$ cat src/rtl/inta_sequencer.sv
// 8259 (8086 mode) interrupt acknowledge sequencer: raises INT, runs the two-pulse INTA cycle,
// drives the vector byte and owns the in-service register and priority rotation.
module inta_sequencer (
  input  logic       clk,
  input  logic       rst_n,
  input  logic [7:0] highest_req,
  input  logic       inta_n,
  input  logic [4:0] vector_base,
  input  logic       aeoi,
  input  logic       eoi_cmd,
  input  logic       eoi_specific,
  input  logic [2:0] eoi_level,
  input  logic       rotate_on_eoi,
  output logic       int_out,
  output logic [7:0] isr,
  output logic [2:0] priority_rotate,
  output logic [7:0] irr_clear,
  output logic [7:0] data_out,
  output logic       data_oe
);

  typedef enum logic [2:0] {StIdle, StPend, StAck1, StWait2, StAck2} state_e;

  state_e     state_q, state_d;
  logic       inta_q;
  logic       int_q, int_d;
  logic [7:0] isr_q, isr_d;
  logic [2:0] rot_q, rot_d;
  logic [7:0] irr_clear_q, irr_clear_d;
  logic [7:0] data_q, data_d;
  logic       oe_q, oe_d;
  logic [2:0] ack_lvl_q, ack_lvl_d;
  logic       spur_q, spur_d;

  logic       inta_fall, inta_rise;
  logic       req_any;
  logic [2:0] req_lvl;
  logic       ns_found;
  logic [2:0] ns_lvl, scan_idx;
  logic       eoi_hit, aeoi_hit, aeoi_clr;
  logic [2:0] eoi_lvl;
  logic [7:0] set_mask, clr_mask;

  assign inta_fall = inta_q & ~inta_n;
  assign inta_rise = ~inta_q & inta_n;
  assign req_any   = |highest_req;

  always_comb begin
    req_lvl = 3'd0;
    for (int i = 7; i >= 0; i--) begin
      if (highest_req[i]) req_lvl = 3'(i);
    end
  end

  // Non-specific EOI: first set ISR bit starting at the current highest-priority level.
  always_comb begin
    ns_found = 1'b0;
    ns_lvl   = 3'd0;
    scan_idx = 3'd0;
    for (int i = 0; i < 8; i++) begin
      scan_idx = rot_q + 3'(i);
      if (!ns_found && isr_q[scan_idx]) begin
        ns_found = 1'b1;
        ns_lvl   = scan_idx;
      end
    end
  end

  always_comb begin
    state_d     = state_q;
    int_d       = int_q;
    irr_clear_d = 8'h00;
    data_d      = data_q;
    oe_d        = oe_q;
    ack_lvl_d   = ack_lvl_q;
    spur_d      = spur_q;
    set_mask    = 8'h00;
    aeoi_clr    = 1'b0;
    case (state_q)
      StIdle: begin
        if (req_any) begin
          int_d   = 1'b1;
          state_d = StPend;
        end
      end
      StPend: begin
        if (inta_fall) begin
          int_d   = 1'b0;
          state_d = StAck1;
          if (req_any) begin
            ack_lvl_d   = req_lvl;
            spur_d      = 1'b0;
            set_mask    = 8'h01 << req_lvl;
            irr_clear_d = 8'h01 << req_lvl;
          end else begin
            ack_lvl_d = 3'd7;
            spur_d    = 1'b1;
          end
        end
      end
      StAck1: begin
        if (inta_rise) state_d = StWait2;
      end
      StWait2: begin
        if (inta_fall) begin
          data_d  = {vector_base, ack_lvl_q};
          oe_d    = 1'b1;
          state_d = StAck2;
        end
      end
      StAck2: begin
        if (inta_rise) begin
          oe_d     = 1'b0;
          state_d  = StIdle;
          aeoi_clr = aeoi & ~spur_q;
        end
      end
      default: state_d = StIdle;
    endcase
  end

  // Clears are taken from the old ISR so a bit set this cycle is never cleared by it.
  always_comb begin
    eoi_hit = 1'b0;
    eoi_lvl = 3'd0;
    if (eoi_cmd) begin
      if (eoi_specific) begin
        eoi_hit = isr_q[eoi_level];
        eoi_lvl = eoi_level;
      end else begin
        eoi_hit = ns_found;
        eoi_lvl = ns_lvl;
      end
    end
    aeoi_hit = aeoi_clr & isr_q[ack_lvl_q];
    clr_mask = (eoi_hit ? (8'h01 << eoi_lvl) : 8'h00) |
               (aeoi_hit ? (8'h01 << ack_lvl_q) : 8'h00);
    isr_d    = (isr_q & ~clr_mask) | set_mask;
    rot_d    = rot_q;
    if (rotate_on_eoi) begin
      if (aeoi_hit)     rot_d = ack_lvl_q + 3'd1;
      else if (eoi_hit) rot_d = eoi_lvl + 3'd1;
    end
  end

  always_ff @(posedge clk or negedge rst_n) begin
    if (!rst_n) begin
      state_q     <= StIdle;
      inta_q      <= 1'b1;
      int_q       <= 1'b0;
      isr_q       <= 8'h00;
      rot_q       <= 3'd0;
      irr_clear_q <= 8'h00;
      data_q      <= 8'h00;
      oe_q        <= 1'b0;
      ack_lvl_q   <= 3'd0;
      spur_q      <= 1'b0;
    end else begin
      state_q     <= state_d;
      inta_q      <= inta_n;
      int_q       <= int_d;
      isr_q       <= isr_d;
      rot_q       <= rot_d;
      irr_clear_q <= irr_clear_d;
      data_q      <= data_d;
      oe_q        <= oe_d;
      ack_lvl_q   <= ack_lvl_d;
      spur_q      <= spur_d;
    end
  end

  assign int_out         = int_q;
  assign isr             = isr_q;
  assign priority_rotate = rot_q;
  assign irr_clear       = irr_clear_q;
  assign data_out        = data_q;
  assign data_oe         = oe_q;

endmodule

$ cat config.mk
export PLATFORM = ihp-sg13g2
export DESIGN_NAME = inta_sequencer
export DESIGN_NICKNAME = d
export VERILOG_FILES = /design/src/rtl/inta_sequencer.sv
export SDC_FILE = /design/constraint.sdc
export NUM_CORES = 1
export LEC_CHECK = 0
export BUFFER_PORTS_ARGS = -buffer_cell sg13g2_buf_2
export CORE_MARGIN = 30
export CORE_UTILIZATION = 40
export DETAILED_ROUTE_END_ITERATION = 8
export PLACE_DENSITY = 0.65
export SLEW_MARGIN = 20
export SYNTH_ARGS = -nofsm -noshare
export SYNTH_HDL_FRONTEND = slang
export SYNTH_SLANG_ARGS = --single-unit
$ cat constraint.sdc
create_clock -name clk -period 4 [get_ports clk]
set_input_delay 0.4 -clock clk [delete_from_list [all_inputs] [get_ports clk]]
set_output_delay 0.4 -clock clk [all_outputs]
set_load 0.03 [all_outputs]
## After elaboration in Yosys (flattened, before gate mapping)

Index checks and enable logic that the tools add are counted.

- Register bits: 37
- Output and inout bits: 29
- Word-level logic and storage cells: 148

- $add $sub $neg: 9
- $lt $le $gt $ge: 10
- Equal/unequal tests: 9
- Shifts and indexed selects: 3
- Muxes and demuxes: 71
- Bitwise logic cells: 11
- Reduce and logical (&&, ||, !) cells: 25

Operator list:

| operator | count |
|---|---|
| 3-bit 2-to-1 mux | 26 |
| 3-bit by 4-bit less-than comparator with 1-bit output (second input constant) | 10 |
| 8-bit 2-to-1 mux | 5 |
| 1-bit binary-select mux with 3-bit select | 10 |
| 1-bit 2-to-1 mux | 27 |
| 1-bit by 3-bit left shift with 8-bit output (first input constant) | 3 |
| 8-bit OR | 2 |
| 3-bit one-hot mux with 5 select lines | 1 |
| 3-bit adder (second input constant) | 4 |
| 2-bit inequality test (second input constant) | 5 |
| 3-bit by 1-bit adder with 3-bit output (second input constant) | 3 |
| 8-bit bitwise AND | 1 |
| 8-bit NOT | 1 |
| 8-bit OR reduction | 1 |
| 1-bit logical AND | 7 |
| 1-bit logical NOT | 7 |
| 3-bit by 2-bit adder with 3-bit output (second input constant) | 2 |
| 3-bit by 2-bit equality test with 1-bit output (second input constant) | 2 |
| 2-bit AND reduction | 3 |
| 3-bit AND reduction | 2 |
| 2-bit nonzero test | 3 |
| 5-bit AND reduction | 1 |
| 1-bit bitwise AND | 4 |
| 1-bit one-hot mux with 2 select lines | 2 |
| 4 further kinds | 6 |

## Longest topological paths before layout

Gate-level depths: netlist of run 1.

- Depth after elaboration: 32
- Mapped depth: 13
- Mapped depth without buffers: 10

## Worst setup path after synthesis of run 1

Ideal clock, no wire load.

- Kind: reg-to-reg
- From: register rot_q[1] (netlist: priority_rotate[1])
- To: register rot_q[2] (netlist: priority_rotate[2])
- Arrival: 1.840 ns
- Data required time: 3.862 ns
- Path slack: 2.022 ns
- Stages on the path, launching flop included: 11
- Buffers on the path: 0
- Clock period less this slack: 1.978 ns
- Cell sequence: dfrbpq_1 > xor2_1 > mux4_1 > or3_1 > a221oi_1 > o21ai_1 > a221oi_1 > nand2b_1 > a21oi_2 > mux2_1 > a221oi_1

- Longest elaborated chain between the ends: 29
- Elaborated cells between the ends (all ways): 62

Ends and longest elaborated chain:

| item | line | RTL |
|---|---|---|
| from (decl) | 28 | `logic [2:0] rot_q, rot_d;` |
| from (signal assigned) | 163 | `rot_q <= rot_d;` |
| branches (longest 29 deep; another with 3-bit by 1-bit adder with 3-bit output) | n/a |  |

Parallel ways; which one is timed is not known. The select of a mux whose other input is x is not followed.
A chain may end at the register's enable or synchronous reset.

## Final worst setup path of run 1

Ends and elaborated chain as after synthesis.

==> results of run 1 <==
power groups by stage:
stage               logic [mW]  clock network [mW]  registers [mW]
floorplan                0.727                   0           0.787
global placement          1.01                   0           0.736
detailed placement        1.02                   0           0.738
CTS                       1.02               0.177           0.732
global route              1.11               0.190           0.743
finish                    1.03               0.170           0.730
registers in the layout, summed over array words and instances (netlist names):
signal	count
int_out	1
isr	8
priority_rotate	3
irr_clear	8
spur_q	1
data_oe	1
ack_lvl_q	3
state_q	3
inta_q	1
data_out	8
cell type report:
| type | count | area [um2] | area share (%) |
|---|---|---|---|
| clock buffer | 9 | 131 | 2.25 |
| multi-input combinational | 270 | 3050 | 52.4 |
| sequential | 37 | 1810 | 31.2 |
| clock inverter | 3 | 16.3 | 0.281 |
| inverter | 26 | 145 | 2.49 |
| timing repair buffer | 79 | 666 | 11.4 |
synthesized netlist by cell type:
| cell type | number |
|---|---|
| mux4_1 | 8 |
| a221oi_1 | 11 |
| a22oi_1 | 11 |
| nor2_2 | 1 |
| nand3_1 | 8 |
| mux2_1 | 24 |
| nand4_1 | 2 |
| a21o_1 | 9 |
| nor2_1 | 30 |
| a21oi_1 | 22 |
| and2_1 | 15 |
| o21ai_1 | 39 |
| or2_1 | 13 |
| nor3_1 | 15 |
| and4_1 | 1 |
| inv_1 | 24 |
| nor4_2 | 1 |
| nand3b_1 | 6 |
| buf_16 | 1 |
| and2_2 | 1 |
| nor3_2 | 1 |
| xor2_1 | 2 |
| nor4_1 | 7 |
| buf_2 | 9 |
| and3_1 | 1 |
| mux2_2 | 1 |
| nand2_1 | 16 |
| a21oi_2 | 2 |
| xnor2_1 | 1 |
| dfrbpq_1 | 37 |
| nor2b_1 | 7 |
| buf_1 | 8 |
| or3_1 | 3 |
| buf_4 | 2 |
| inv_2 | 2 |
| nand2b_1 | 12 |
worst max path at each step:
stage	startpoint	endpoint	slack (ns)	depth (start not counted)
finish	priority_rotate[1]$_DFFE_PN0P_	priority_rotate[2]$_DFFE_PN0P_	1.36	13
global placement	priority_rotate[1]$_DFFE_PN0P_	priority_rotate[2]$_DFFE_PN0P_	1.57	13
floorplan	priority_rotate[1]$_DFFE_PN0P_	priority_rotate[2]$_DFFE_PN0P_	2.02	10
global route	priority_rotate[1]$_DFFE_PN0P_	priority_rotate[2]$_DFFE_PN0P_	1.19	13
detailed placement	priority_rotate[1]$_DFFE_PN0P_	priority_rotate[2]$_DFFE_PN0P_	1.42	13
CTS	priority_rotate[1]$_DFFE_PN0P_	priority_rotate[2]$_DFFE_PN0P_	1.41	13
per-stage QoR:
step	hold slack [ns]	power (mW)	util (%)
finish	0.290	1.93	45.1
global route	0.311	2.04	45.1
CTS	0.293	1.93	45.1
detailed placement	0.281	1.76	44.0
global placement	0.275	1.75	44.0
floorplan	0.296	1.51	-
logic make-up (layout without fill, tap and decap cells):
logic type | Yosys count | after routing | synth area share (%)
simple gates | 140 | 140 | 24.3
xor+xnor | 3 | 3 | 0.834
mux | 33 | 33 | 14.6
buf+inv | 46 | 117 | 6.88
compound gates | 94 | 94 | 18.7
flops | 37 | 37 | 34.7
critical path, delay by kind of cell, from the launching register on:
kind / cells / cell delay (ns)
AOI/OAI and AO/OA: 5 / 0.67
buffers and inverters: 3 / 0.65
DFF: 1 / 0.22
muxes: 3 / 0.68
and+or+nand+nor: 2 / 0.28
layer usage:
metal	share of wire, %	up-vias	GRT usage (%)
Metal5	0.11	-	0
Metal4	4.7	3	0
Metal3	44	100	8.60
Metal2	52	1362	13.4
Metal1	-	1434	-
==> metrics.json, run 1 <==
{
  "number_of_buffers_created_by_cts": {"value": 9},
  "synth.largest_area_cell": {"value": "dfrbpq_1"},
  "netlist_area_before_placement": {"value": 5220, "unit": "um2"},
  "yosys-top-cells-area": {"value": "dfrbpq_1 (35%), mux2_1 (8.3%), o21ai_1 (6.8%), mux4_1 (5.8%), nor2_1 (4.2%)"},
  "fmax": {"value": 379, "unit": "MHz"},
  "power.net_switching": {"value": 749, "unit": "uW"},
  "route.detailed.drc": {"value": 0},
  "floorplan_row_count": {"value": 30},
  "critical_path_peak_fanout": {"value": 8},
  "postCtsSetupRepairBufs": {"value": 0},
  "critPathKind": {"value": "reg2reg"},
  "required": {"value": 4.08, "unit": "ns"},
  "worst_path_max_delay_cell": {"value": "mux4_1"},
  "synth_fp_nets": {"value": 376},
  "detailed_route_wire_length_per_cell": {"value": 29.0, "unit": "um"},
  "worstRegToRegCells": {"value": 13},
  "worst_hold_path.num_cells": {"value": 2},
  "report.final.hold_viol_count": {"value": 0},
  "slew_headroom": {"value": 84.0, "unit": "%"},
  "reg2reg_to": {"value": "priority_rotate[2]$_DFFE_PN0P_"},
  "p_leak": {"value": 463, "unit": "nW"},
  "cap_viol_max_count": {"value": 0},
  "dpl.cell_count": {"value": 412},
  "grt_setup_unrepaired": {"value": "no"},
  "worstSkewPairLatency": {"value": 0.22, "unit": "ns"},
  "antenna_left": {"value": 0},
  "grt_pass1_vias": {"value": 2956},
  "max-vdd-ir-drop": {"value": 3.22, "unit": "mV"},
  "antenna_cells_inserted": {"value": 0},
  "first_pass_iters": {"value": 4},
  "power.internal": {"value": 1.18, "unit": "mW"},
  "timing.hold.worst.start": {"value": "data_out[1]$_DFFE_PN0P_"},
  "dieArea": {"value": 30400, "unit": "um2"},
  "worstHoldEndpoint": {"value": "data_out[1]$_DFFE_PN0P_"},
  "all_layer_global_routing_usage": {"value": 5.37, "unit": "%"},
  "grt_pass1_wl": {"value": 19000, "unit": "um"},
  "wl_metal4": {"value": 579, "unit": "um"},
  "fin_worst_skew": {"value": 0.00468, "unit": "ns"},
  "timing.final.max_slew_violations": {"value": 0},
  "pwr-share-clk": {"value": 8.8, "unit": "%"},
  "power_switching_share": {"value": 38.8, "unit": "%"},
  "tapcell.inserted": {"value": 0},
  "crit_chain": {"value": "buf_1 -> buf_1 -> buf_1 -> mux2_1 -> mux4_1 -> or3_1 -> a221oi_1 -> o21ai_1 -> a221oi_1 -> nand2b_1 -> a21oi_2 -> mux2_1 -> a221oi_1"},
  "vias": {"value": 2899},
  "first_iter_violations": {"value": 182},
  "post_synthesis_cell_count": {"value": 353},
  "clock-sinks": {"value": 37},
  "final_area": {"value": 5820, "unit": "um2"},
  "nNetsFinal": {"value": 446},
  "setup.worst_path.start_class": {"value": "flop"},
  "post-route-worst-setup-slack": {"value": 1.36, "unit": "ns"},
  "place.port_buffers": {"value": 51},
  "drive_above_1_share": {"value": 16.3, "unit": "%"},
  "die_height": {"value": 174, "unit": "um"},
  "clock_tree.htree_level_count": {"value": 3},
  "cp_data_arrival_time": {"value": 2.72, "unit": "ns"},
  "tightestPinTransition": {"value": 0.402, "unit": "ns"},
  "layoutNonFillerInstCount": {"value": 424},
  "cts-hold-fix-buffers": {"value": 0},
  "detail_route.wirelength.metal2": {"value": 6330, "unit": "um"},
  "most-common-layout-cells": {"value": "buf_2 (51), o21ai_1 (39), dfrbpq_1 (37), nor2_1 (30), buf_1 (28)"},
  "wirelength": {"value": 12300, "unit": "um"},
  "core-area": {"value": 12900, "unit": "um2"},
  "number_of_max_fanout_violations_in_the_final_report": {"value": 0},
  "io-pin-count": {"value": 52},
  "synth_warnings": {"value": 1},
  "detail_route.vias_per_cell": {"value": 6.84},
  "layout.cells.most_common": {"value": "buf_2"},
  "fillerInstances": {"value": 819},
  "route.metal3.wl": {"value": 5360, "unit": "um"},
  "grt-ovfl-total": {"value": 0},
  "floorplan.initialDensity": {"value": 40.5, "unit": "%"},
  "worst_path_largest_cell_delay": {"value": 0.25, "unit": "ns"},
  "detailed_place.area": {"value": 5670, "unit": "um2"},
  "die_width": {"value": 174, "unit": "um"},
  "postCtsResizedCells": {"value": 0},
  "post-synth-top-area-fraction": {"value": 34.7, "unit": "%"},
  "ys_types": {"value": 36},
  "syn_area_per_cell": {"value": 14.8, "unit": "um2"},
  "antenna_violations_before_repair": {"value": 0},
  "share_seq_of_total_power": {"value": 37.8, "unit": "%"},
  "place_hpwl": {"value": 9980, "unit": "um"},
  "clock_tree_from_tritoncts": {"value": "built"},
  "tns": {"value": 0, "unit": "ns"},
  "min-delay-path-class": {"value": "reg2reg"},
  "cts-root-to-sink-buffers": {"value": 2},
  "clk_transition_reported_paths": {"value": 0.04, "unit": "ns"},
  "final-setup-viol-count": {"value": 0},
  "r2r_start": {"value": "priority_rotate[1]$_DFFE_PN0P_"},
  "synth_sequential_area_ratio": {"value": 34.7, "unit": "%"},
  "pre_cts_slack": {"value": 1.42, "unit": "ns"},
  "clk_root_buffer_cell": {"value": "buf_4"},
  "final_min_period_over_clock_period": {"value": 66.0, "unit": "%"},
  "outcome": {"value": "finished clean"},
  "grt_start_max_net_pins": {"value": 9},
  "timing.reg2reg.setup_slack": {"value": 1.36, "unit": "ns"},
  "synth_seq_cells": {"value": 37},
  "critical_path.endpoint_type": {"value": "flop"},
  "comb_power_share": {"value": 53.4, "unit": "%"},
  "area_growth": {"value": 11.5, "unit": "%"},
  "timing.final.crit_period": {"value": 2.64, "unit": "ns"},
  "gp_congestion": {"value": 0.520},
  "p_per_area": {"value": 332, "unit": "nW/um2"}
}
No activity file was read; power rests on OpenSTA's default activity.
==> run 2: changes to the inputs <==
==> constraint.sdc (replaced) <==
create_clock -name clk -period 2.53 [get_ports clk]
set_input_delay 0.253 -clock clk [delete_from_list [all_inputs] [get_ports clk]]
set_output_delay 0.253 -clock clk [all_outputs]
set_load 0.03 [all_outputs]
==> metrics.json, run 2 (same netlist as run 1, synthesis figures left out) <==
{
  "gp_congestion": {"value": 0.536, "change": "was 0.520"},
  "critical_path_peak_fanout": {"value": 7, "change": "was 8"},
  "worstHoldEndpoint": {"value": "inta_q$_DFF_PN1_", "change": "was data_out[1]$_DFFE_PN0P_"},
  "timing.hold.worst.start": {"value": "inta_n", "change": "was data_out[1]$_DFFE_PN0P_"},
  "timing.final.max_slew_violations": {"value": 0, "change": "unchanged"},
  "critPathKind": {"value": "reg2reg", "change": "unchanged"},
  "postCtsSetupRepairBufs": {"value": 0, "change": "unchanged"},
  "antenna_left": {"value": 0, "change": "unchanged"},
  "setup.worst_path.start_class": {"value": "flop", "change": "unchanged"},
  "fmax": {"value": 456, "unit": "MHz", "change": "was 379 MHz"},
  "critical_path.endpoint_type": {"value": "flop", "change": "unchanged"},
  "final-setup-viol-count": {"value": 0, "change": "unchanged"},
  "p_leak": {"value": 467, "unit": "nW", "change": "was 463 nW"},
  "postCtsResizedCells": {"value": 0, "change": "unchanged"},
  "min-delay-path-class": {"value": "in2reg", "change": "was reg2reg"},
  "number_of_buffers_created_by_cts": {"value": 9, "change": "unchanged"},
  "detailed_route_wire_length_per_cell": {"value": 28.1, "unit": "um", "change": "was 29.0 um"},
  "grt_pass1_wl": {"value": 18300, "unit": "um", "change": "was 19000 um"},
  "grt_start_max_net_pins": {"value": 9, "change": "unchanged"},
  "report.final.hold_viol_count": {"value": 0, "change": "unchanged"},
  "clk_root_buffer_cell": {"value": "buf_4", "change": "unchanged"},
  "fin_worst_skew": {"value": 0.00542, "unit": "ns", "change": "was 0.00468 ns"},
  "route.metal3.wl": {"value": 5130, "unit": "um", "change": "was 5360 um"},
  "grt_setup_unrepaired": {"value": "no", "change": "unchanged"},
  "final_min_period_over_clock_period": {"value": 86.7, "unit": "%", "change": "was 66.0%"},
  "worst_hold_path.num_cells": {"value": 2, "change": "unchanged"},
  "cts-hold-fix-buffers": {"value": 0, "change": "unchanged"},
  "finalHoldWorstSlack": {"value": 0.181, "unit": "ns", "change": "was 0.290 ns"},
  "route.detailed.drc": {"value": 0, "change": "unchanged"},
  "worst_path_max_delay_cell": {"value": "mux2_2", "change": "was mux4_1"},
  "most-common-layout-cells": {"value": "buf_2 (52), o21ai_1 (39), dfrbpq_1 (37), buf_1 (31), nor2_1 (30)", "change": "was buf_2 (51), o21ai_1 (39), dfrbpq_1 (37), nor2_1 (30), buf_1 (28)"},
  "cp_data_arrival_time": {"value": 2.28, "unit": "ns", "change": "was 2.72 ns"},
  "pre_cts_slack": {"value": 0.361, "unit": "ns", "change": "was 1.42 ns"},
  "detail_route.wirelength.metal2": {"value": 6060, "unit": "um", "change": "was 6330 um"},
  "clock_tree.htree_level_count": {"value": 3, "change": "unchanged"},
  "floorplan.initialDensity": {"value": 40.5, "unit": "%", "change": "unchanged"},
  "timing.final.crit_period": {"value": 2.19, "unit": "ns", "change": "was 2.64 ns"},
  "number_of_max_fanout_violations_in_the_final_report": {"value": 0, "change": "unchanged"},
  "power": {"value": 3.05, "unit": "mW", "change": "was 1.93 mW"},
  "clock_tree_from_tritoncts": {"value": "built", "change": "unchanged"},
  "detail_route.vias_per_cell": {"value": 6.67, "change": "was 6.84"},
  "outcome": {"value": "finished clean", "change": "unchanged"},
  "slew_headroom": {"value": 84.9, "unit": "%", "change": "was 84.0%"},
  "grt-ovfl-total": {"value": 0, "change": "unchanged"},
  "max-vdd-ir-drop": {"value": 3.81, "unit": "mV", "change": "was 3.22 mV"},
  "required": {"value": 2.62, "unit": "ns", "change": "was 4.08 ns"},
  "r2r_start": {"value": "priority_rotate[1]$_DFFE_PN0P_", "change": "unchanged"},
  "vias": {"value": 2855, "change": "was 2899"},
  "first_iter_violations": {"value": 159, "change": "was 182"},
  "floorplan_row_count": {"value": 30, "change": "unchanged"},
  "nNetsFinal": {"value": 450, "change": "was 446"},
  "wl_metal4": {"value": 766, "unit": "um", "change": "was 579 um"},
  "p_per_area": {"value": 522, "unit": "nW/um2", "change": "was 332 nW/um2"},
  "wirelength": {"value": 12000, "unit": "um", "change": "was 12300 um"},
  "crit_chain": {"value": "buf_1 -> mux2_2 -> mux4_1 -> or3_1 -> a221oi_1 -> o21ai_1 -> a221oi_1 -> nand2b_1 -> a21oi_2 -> mux2_1 -> a221oi_1", "change": "was buf_1 -> buf_1 -> buf_1 -> mux2_1 -> mux4_1 -> or3_1 -> a221oi_1 -> o21ai_1 -> a221oi_1 -> nand2b_1 -> a21oi_2 -> mux2_1 -> a221oi_1"},
  "grt_pass1_vias": {"value": 2797, "change": "was 2956"},
  "die_width": {"value": 174, "unit": "um", "change": "unchanged"},
  "post-route-worst-setup-slack": {"value": 0.337, "unit": "ns", "change": "was 1.36 ns"},
  "timing.reg2reg.setup_slack": {"value": 0.34, "unit": "ns", "change": "was 1.36 ns"},
  "first_pass_iters": {"value": 4, "change": "unchanged"},
  "die_height": {"value": 174, "unit": "um", "change": "unchanged"},
  "cap_viol_max_count": {"value": 0, "change": "unchanged"},
  "tightestPinTransition": {"value": 0.378, "unit": "ns", "change": "was 0.402 ns"},
  "io-pin-count": {"value": 52, "change": "unchanged"},
  "place_hpwl": {"value": 9870, "unit": "um", "change": "was 9980 um"},
  "drive_above_1_share": {"value": 16.4, "unit": "%", "change": "was 16.3%"},
  "antenna_violations_before_repair": {"value": 0, "change": "unchanged"},
  "antenna_cells_inserted": {"value": 0, "change": "unchanged"},
  "clk_transition_reported_paths": {"value": 0.04, "unit": "ns", "change": "about the same"},
  "cts-root-to-sink-buffers": {"value": 2, "change": "unchanged"},
  "fillerInstances": {"value": 791, "change": "was 819"},
  "place.port_buffers": {"value": 51, "change": "unchanged"},
  "reg2reg_to": {"value": "priority_rotate[2]$_DFFE_PN0P_", "change": "unchanged"},
  "clock-sinks": {"value": 37, "change": "unchanged"},
  "core-area": {"value": 12900, "unit": "um2", "change": "unchanged"},
  "dieArea": {"value": 30400, "unit": "um2", "change": "unchanged"},
  "layout.cells.most_common": {"value": "buf_2", "change": "unchanged"},
  "tapcell.inserted": {"value": 0, "change": "unchanged"},
  "all_layer_global_routing_usage": {"value": 5.14, "unit": "%", "change": "was 5.37%"},
  "tns": {"value": 0, "unit": "ns", "change": "unchanged"},
  "crit_top_cell": {"value": "a221oi_1"},
  "worstRegToRegCells": {"value": 11, "change": "was 13"},
  "worst_path_largest_cell_delay": {"value": 0.25, "unit": "ns", "change": "about the same"},
  "worstSkewPairLatency": {"value": 0.22, "unit": "ns", "change": "about the same"},
  "area_growth": {"value": 12.1, "unit": "%", "change": "was 11.5%"}
}
-- run 2: report_power, final --
| part | switching (mW) | internal (mW) |
|---|---|---|
| sequential | 0.127 | 1.03 |
| combinational | 0.914 | 0.713 |
| clock | 0.133 | 0.134 |
| total | 1.17 | 1.88 |
-- run 2: routing by layer --
layer   global-route usage, %  up-vias  part of all wire, %
Metal1                      -     1449                    -
Metal2                   13.1     1290                   50
Metal3                   8.05      112                   43
Metal4                 0.0145        4                  6.4
Metal5                      0        -                 0.37
-- run 2: area by class of cell --
class	count	area (um2)	share of cell area [%]
Multi-Input combinational cell	270	3050	52.1
Sequential cell	37	1810	31.0
Timing Repair Buffer	83	697	11.9
Inverter	26	145	2.48
Clock buffer	9	131	2.23
Clock inverter	3	16.3	0.279
-- run 2: worst max path at each step --
stage | slack, ns | startpoint | end | cells past startpoint
2_1_floorplan | 0.55 | priority_rotate[1]$_DFFE_PN0P_ | priority_rotate[2]$_DFFE_PN0P_ | 10
3_3_place_gp | 0.42 | isr[4]$_DFF_PN0_ | priority_rotate[2]$_DFFE_PN0P_ | 11
3_5_place_dp | 0.36 | priority_rotate[1]$_DFFE_PN0P_ | priority_rotate[2]$_DFFE_PN0P_ | 11
4_1_cts | 0.34 | priority_rotate[1]$_DFFE_PN0P_ | priority_rotate[2]$_DFFE_PN0P_ | 11
5_1_grt | 0.13 | priority_rotate[1]$_DFFE_PN0P_ | priority_rotate[2]$_DFFE_PN0P_ | 11
6_report | 0.34 | priority_rotate[1]$_DFFE_PN0P_ | priority_rotate[2]$_DFFE_PN0P_ | 11
-- run 2: critical path, delay by kind of cell, from the launching register on --
| family | cells | cell delay (ns) |
|---|---|---|
| DFF | 1 | 0.24 |
| and+or+nand+nor | 2 | 0.28 |
| AOI/OAI and AO/OA | 5 | 0.63 |
| buffers and inverters | 1 | 0.22 |
| muxes | 3 | 0.68 |
-- run 2: through the flow --
stage               instances  util (%)  area [um2]
global placement          416      44.2        5700
finish                    428      45.3        5850
CTS                       428      45.3        5850
global route              428      45.3        5850
floorplan                 353         -        5220
detailed placement        416      44.2        5700
==> run 3: changes to the inputs <==
--- a/config.mk
+++ b/config.mk
@@ -9,7 +9,7 @@
 export CORE_MARGIN = 30
 export CORE_UTILIZATION = 40
 export DETAILED_ROUTE_END_ITERATION = 8
-export PLACE_DENSITY = 0.65
+export PLACE_DENSITY_LB_ADDON = 0.05
 export SLEW_MARGIN = 20
 export SYNTH_ARGS = -nofsm -noshare
 export SYNTH_HDL_FRONTEND = slang
==> metrics.json, run 3 (same netlist as run 1, synthesis figures left out) <==
{
  "number_of_max_fanout_violations_in_the_final_report": {"value": 0, "change": "unchanged"},
  "detail_route.vias_per_cell": {"value": 6.81, "change": "was 6.67"},
  "grt_start_max_net_pins": {"value": 9, "change": "unchanged"},
  "first_pass_iters": {"value": 5, "change": "was 4"},
  "place_hpwl": {"value": 10200, "unit": "um", "change": "was 9870 um"},
  "cts-root-to-sink-buffers": {"value": 2, "change": "unchanged"},
  "setup.worst_path.start_class": {"value": "flop", "change": "unchanged"},
  "cts-hold-fix-buffers": {"value": 0, "change": "unchanged"},
  "timing.hold.worst.start": {"value": "inta_n", "change": "unchanged"},
  "fmax": {"value": 456, "unit": "MHz", "change": "about the same"},
  "clock_tree_from_tritoncts": {"value": "built", "change": "unchanged"},
  "antenna_violations_before_repair": {"value": 0, "change": "unchanged"},
  "route.detailed.drc": {"value": 0, "change": "unchanged"},
  "grt-ovfl-total": {"value": 0, "change": "unchanged"},
  "share_seq_of_total_power": {"value": 37.9, "unit": "%", "change": "about the same"},
  "max-vdd-ir-drop": {"value": 4.49, "unit": "mV", "change": "was 3.81 mV"},
  "layout.cells.most_common": {"value": "buf_2", "change": "unchanged"},
  "register_area": {"value": 1810, "unit": "um2", "change": "unchanged"},
  "outcome": {"value": "finished clean", "change": "unchanged"},
  "most-common-layout-cells": {"value": "buf_2 (53), o21ai_1 (39), dfrbpq_1 (37), nor2_1 (30)", "change": "was buf_2 (52), o21ai_1 (39), dfrbpq_1 (37), buf_1 (31), nor2_1 (30)"},
  "dieArea": {"value": 30400, "unit": "um2", "change": "unchanged"},
  "antenna_left": {"value": 0, "change": "unchanged"},
  "pwr-share-clk": {"value": 9.0, "unit": "%", "change": "was 8.8%"},
  "utilization": {"value": 45.2, "unit": "%", "change": "was 45.3%"},
  "fillerInstances": {"value": 803, "change": "was 791"},
  "postCtsResizedCells": {"value": 0, "change": "unchanged"},
  "post-route-worst-setup-slack": {"value": 0.335, "unit": "ns", "change": "was 0.337 ns"},
  "final_min_period_over_clock_period": {"value": 86.8, "unit": "%", "change": "was 86.7%"},
  "drive_above_1_share": {"value": 16.7, "unit": "%", "change": "was 16.4%"},
  "report.final.hold_viol_count": {"value": 0, "change": "unchanged"},
  "grt_pass1_wl": {"value": 19100, "unit": "um", "change": "was 18300 um"},
  "final-setup-viol-count": {"value": 0, "change": "unchanged"},
  "worstSkewPairLatency": {"value": 0.22, "unit": "ns", "change": "about the same"},
  "floorplan.initialDensity": {"value": 40.5, "unit": "%", "change": "unchanged"},
  "min-delay-path-class": {"value": "in2reg", "change": "unchanged"},
  "fin_worst_skew": {"value": 0.00559, "unit": "ns", "change": "was 0.00542 ns"},
  "cp_data_arrival_time": {"value": 2.28, "unit": "ns", "change": "about the same"},
  "wirelength": {"value": 12600, "unit": "um", "change": "was 12000 um"},
  "die_width": {"value": 174, "unit": "um", "change": "unchanged"},
  "detailed_route_wire_length_per_cell": {"value": 29.5, "unit": "um", "change": "was 28.1 um"},
  "antenna_cells_inserted": {"value": 0, "change": "unchanged"},
  "tightestPinTransition": {"value": 0.442, "unit": "ns", "change": "was 0.378 ns"},
  "cap_viol_max_count": {"value": 0, "change": "unchanged"},
  "p_leak": {"value": 467, "unit": "nW", "change": "about the same"},
  "all_layer_global_routing_usage": {"value": 5.42, "unit": "%", "change": "was 5.14%"},
  "multi_input_area": {"value": 3050, "unit": "um2", "change": "unchanged"},
  "critPathKind": {"value": "reg2reg", "change": "unchanged"},
  "reg2reg_to": {"value": "priority_rotate[2]$_DFFE_PN0P_", "change": "unchanged"},
  "grt_pass1_vias": {"value": 2859, "change": "was 2797"},
  "die_height": {"value": 174, "unit": "um", "change": "unchanged"},
  "gp_congestion": {"value": 0.533, "change": "was 0.536"},
  "clock-sinks": {"value": 37, "change": "unchanged"},
  "io-pin-count": {"value": 52, "change": "unchanged"},
  "power.internal": {"value": 1.87, "unit": "mW", "change": "was 1.88 mW"},
  "timing.final.crit_period": {"value": 2.20, "unit": "ns", "change": "was 2.19 ns"},
  "clk_transition_reported_paths": {"value": 0.05, "unit": "ns", "change": "was 0.04 ns"},
  "tns": {"value": 0, "unit": "ns", "change": "unchanged"},
  "worstRegToRegCells": {"value": 12, "change": "was 11"},
  "pre_cts_slack": {"value": 0.354, "unit": "ns", "change": "was 0.361 ns"},
  "clk_root_buffer_cell": {"value": "buf_4", "change": "unchanged"},
  "slew_headroom": {"value": 82.4, "unit": "%", "change": "was 84.9%"},
  "worst_hold_path.num_cells": {"value": 2, "change": "unchanged"},
  "first_iter_violations": {"value": 159, "change": "unchanged"},
  "r2r_start": {"value": "priority_rotate[2]$_DFFE_PN0P_", "change": "was priority_rotate[1]$_DFFE_PN0P_"},
  "vias": {"value": 2895, "change": "was 2855"},
  "timing.final.max_slew_violations": {"value": 0, "change": "unchanged"},
  "core-area": {"value": 12900, "unit": "um2", "change": "unchanged"},
  "power.net_switching": {"value": 1.19, "unit": "mW", "change": "was 1.17 mW"},
  "comb_power_share": {"value": 53.1, "unit": "%", "change": "was 53.3%"},
  "clock_tree.htree_level_count": {"value": 3, "change": "unchanged"},
  "tapcell.inserted": {"value": 0, "change": "unchanged"},
  "nNetsFinal": {"value": 447, "change": "was 450"},
  "timing.reg2reg.setup_slack": {"value": 0.33, "unit": "ns", "change": "was 0.34 ns"},
  "place.port_buffers": {"value": 51, "change": "unchanged"},
  "p_per_area": {"value": 525, "unit": "nW/um2", "change": "was 522 nW/um2"},
  "worstHoldEndpoint": {"value": "inta_q$_DFF_PN1_", "change": "unchanged"},
  "power_switching_share": {"value": 38.8, "unit": "%", "change": "was 38.5%"},
  "postCtsSetupRepairBufs": {"value": 0, "change": "unchanged"},
  "number_of_buffers_created_by_cts": {"value": 9, "change": "unchanged"},
  "critical_path_peak_fanout": {"value": 8, "change": "was 7"},
  "grt_setup_unrepaired": {"value": "no", "change": "unchanged"},
  "area_growth": {"value": 11.7, "unit": "%", "change": "was 12.1%"},
  "critical_path.endpoint_type": {"value": "flop", "change": "unchanged"},
  "floorplan_row_count": {"value": 30, "change": "unchanged"},
  "required": {"value": 2.62, "unit": "ns", "change": "about the same"}
}
[run 3: power by group through the flow]
stage / clock network (mW) / registers [mW] / logic (mW)
after global placement: 0 / 1.17 / 1.64
after CTS: 0.286 / 1.16 / 1.62
after detailed placement: 0 / 1.17 / 1.61
after global routing: 0.311 / 1.18 / 1.76
after floorplan: 0 / 1.24 / 1.15
final: 0.275 / 1.16 / 1.62
[run 3: layout make-up]
class	instances	area share [%]
multi-input combinational	270	52.3
sequential	37	31.1
timing repair buffer	80	11.6
inverter	26	2.49
clock buffer	9	2.24
clock inverter	3	0.280
[run 3: how the worst max path moves through the flow]
stage,depth (start not counted),from,slack (ns),endpoint
final,12,priority_rotate[2]$_DFFE_PN0P_,0.33,priority_rotate[2]$_DFFE_PN0P_
after global routing,12,priority_rotate[2]$_DFFE_PN0P_,0.1,priority_rotate[2]$_DFFE_PN0P_
after CTS,12,priority_rotate[2]$_DFFE_PN0P_,0.34,priority_rotate[2]$_DFFE_PN0P_
after detailed placement,12,priority_rotate[2]$_DFFE_PN0P_,0.35,priority_rotate[2]$_DFFE_PN0P_
after global placement,12,priority_rotate[2]$_DFFE_PN0P_,0.36,priority_rotate[2]$_DFFE_PN0P_
after floorplan,10,priority_rotate[1]$_DFFE_PN0P_,0.55,priority_rotate[2]$_DFFE_PN0P_
[run 3: stage by stage]
step | hold slack (ns) | std cells | instance area, um2 | power, mW
final | 0.190 | 425 | 5830 | 3.06
after global placement | 0.276 | 413 | 5680 | 2.81
after detailed placement | 0.278 | 413 | 5680 | 2.79
after global routing | 0.173 | 425 | 5830 | 3.26
after floorplan | 0.296 | 353 | 5220 | 2.39
after CTS | 0.179 | 425 | 5830 | 3.07
[run 3: metal layers]
layer   vias to the layer above  global-route usage (%)  wire length (um)
Metal4                        2                   0.218               810
Metal5                        -                       0                 0
Metal2                     1322                    14.7              6790
Metal3                      121                    7.60              4950
Metal1                     1450                       -                 -
[run 3: worst max-delay path: stages (launching register included)]
cell and delay, ns:
dfrbpq_1 0.29, buf_1 0.24, buf_1 0.18, mux2_1 0.20
nor2_1 0.06, nor2_1 0.09, a221oi_1 0.19, a221oi_1 0.11
a221oi_1 0.22, nand2b_1 0.11, a21oi_2 0.11, mux2_1 0.18
a221oi_1 0.08
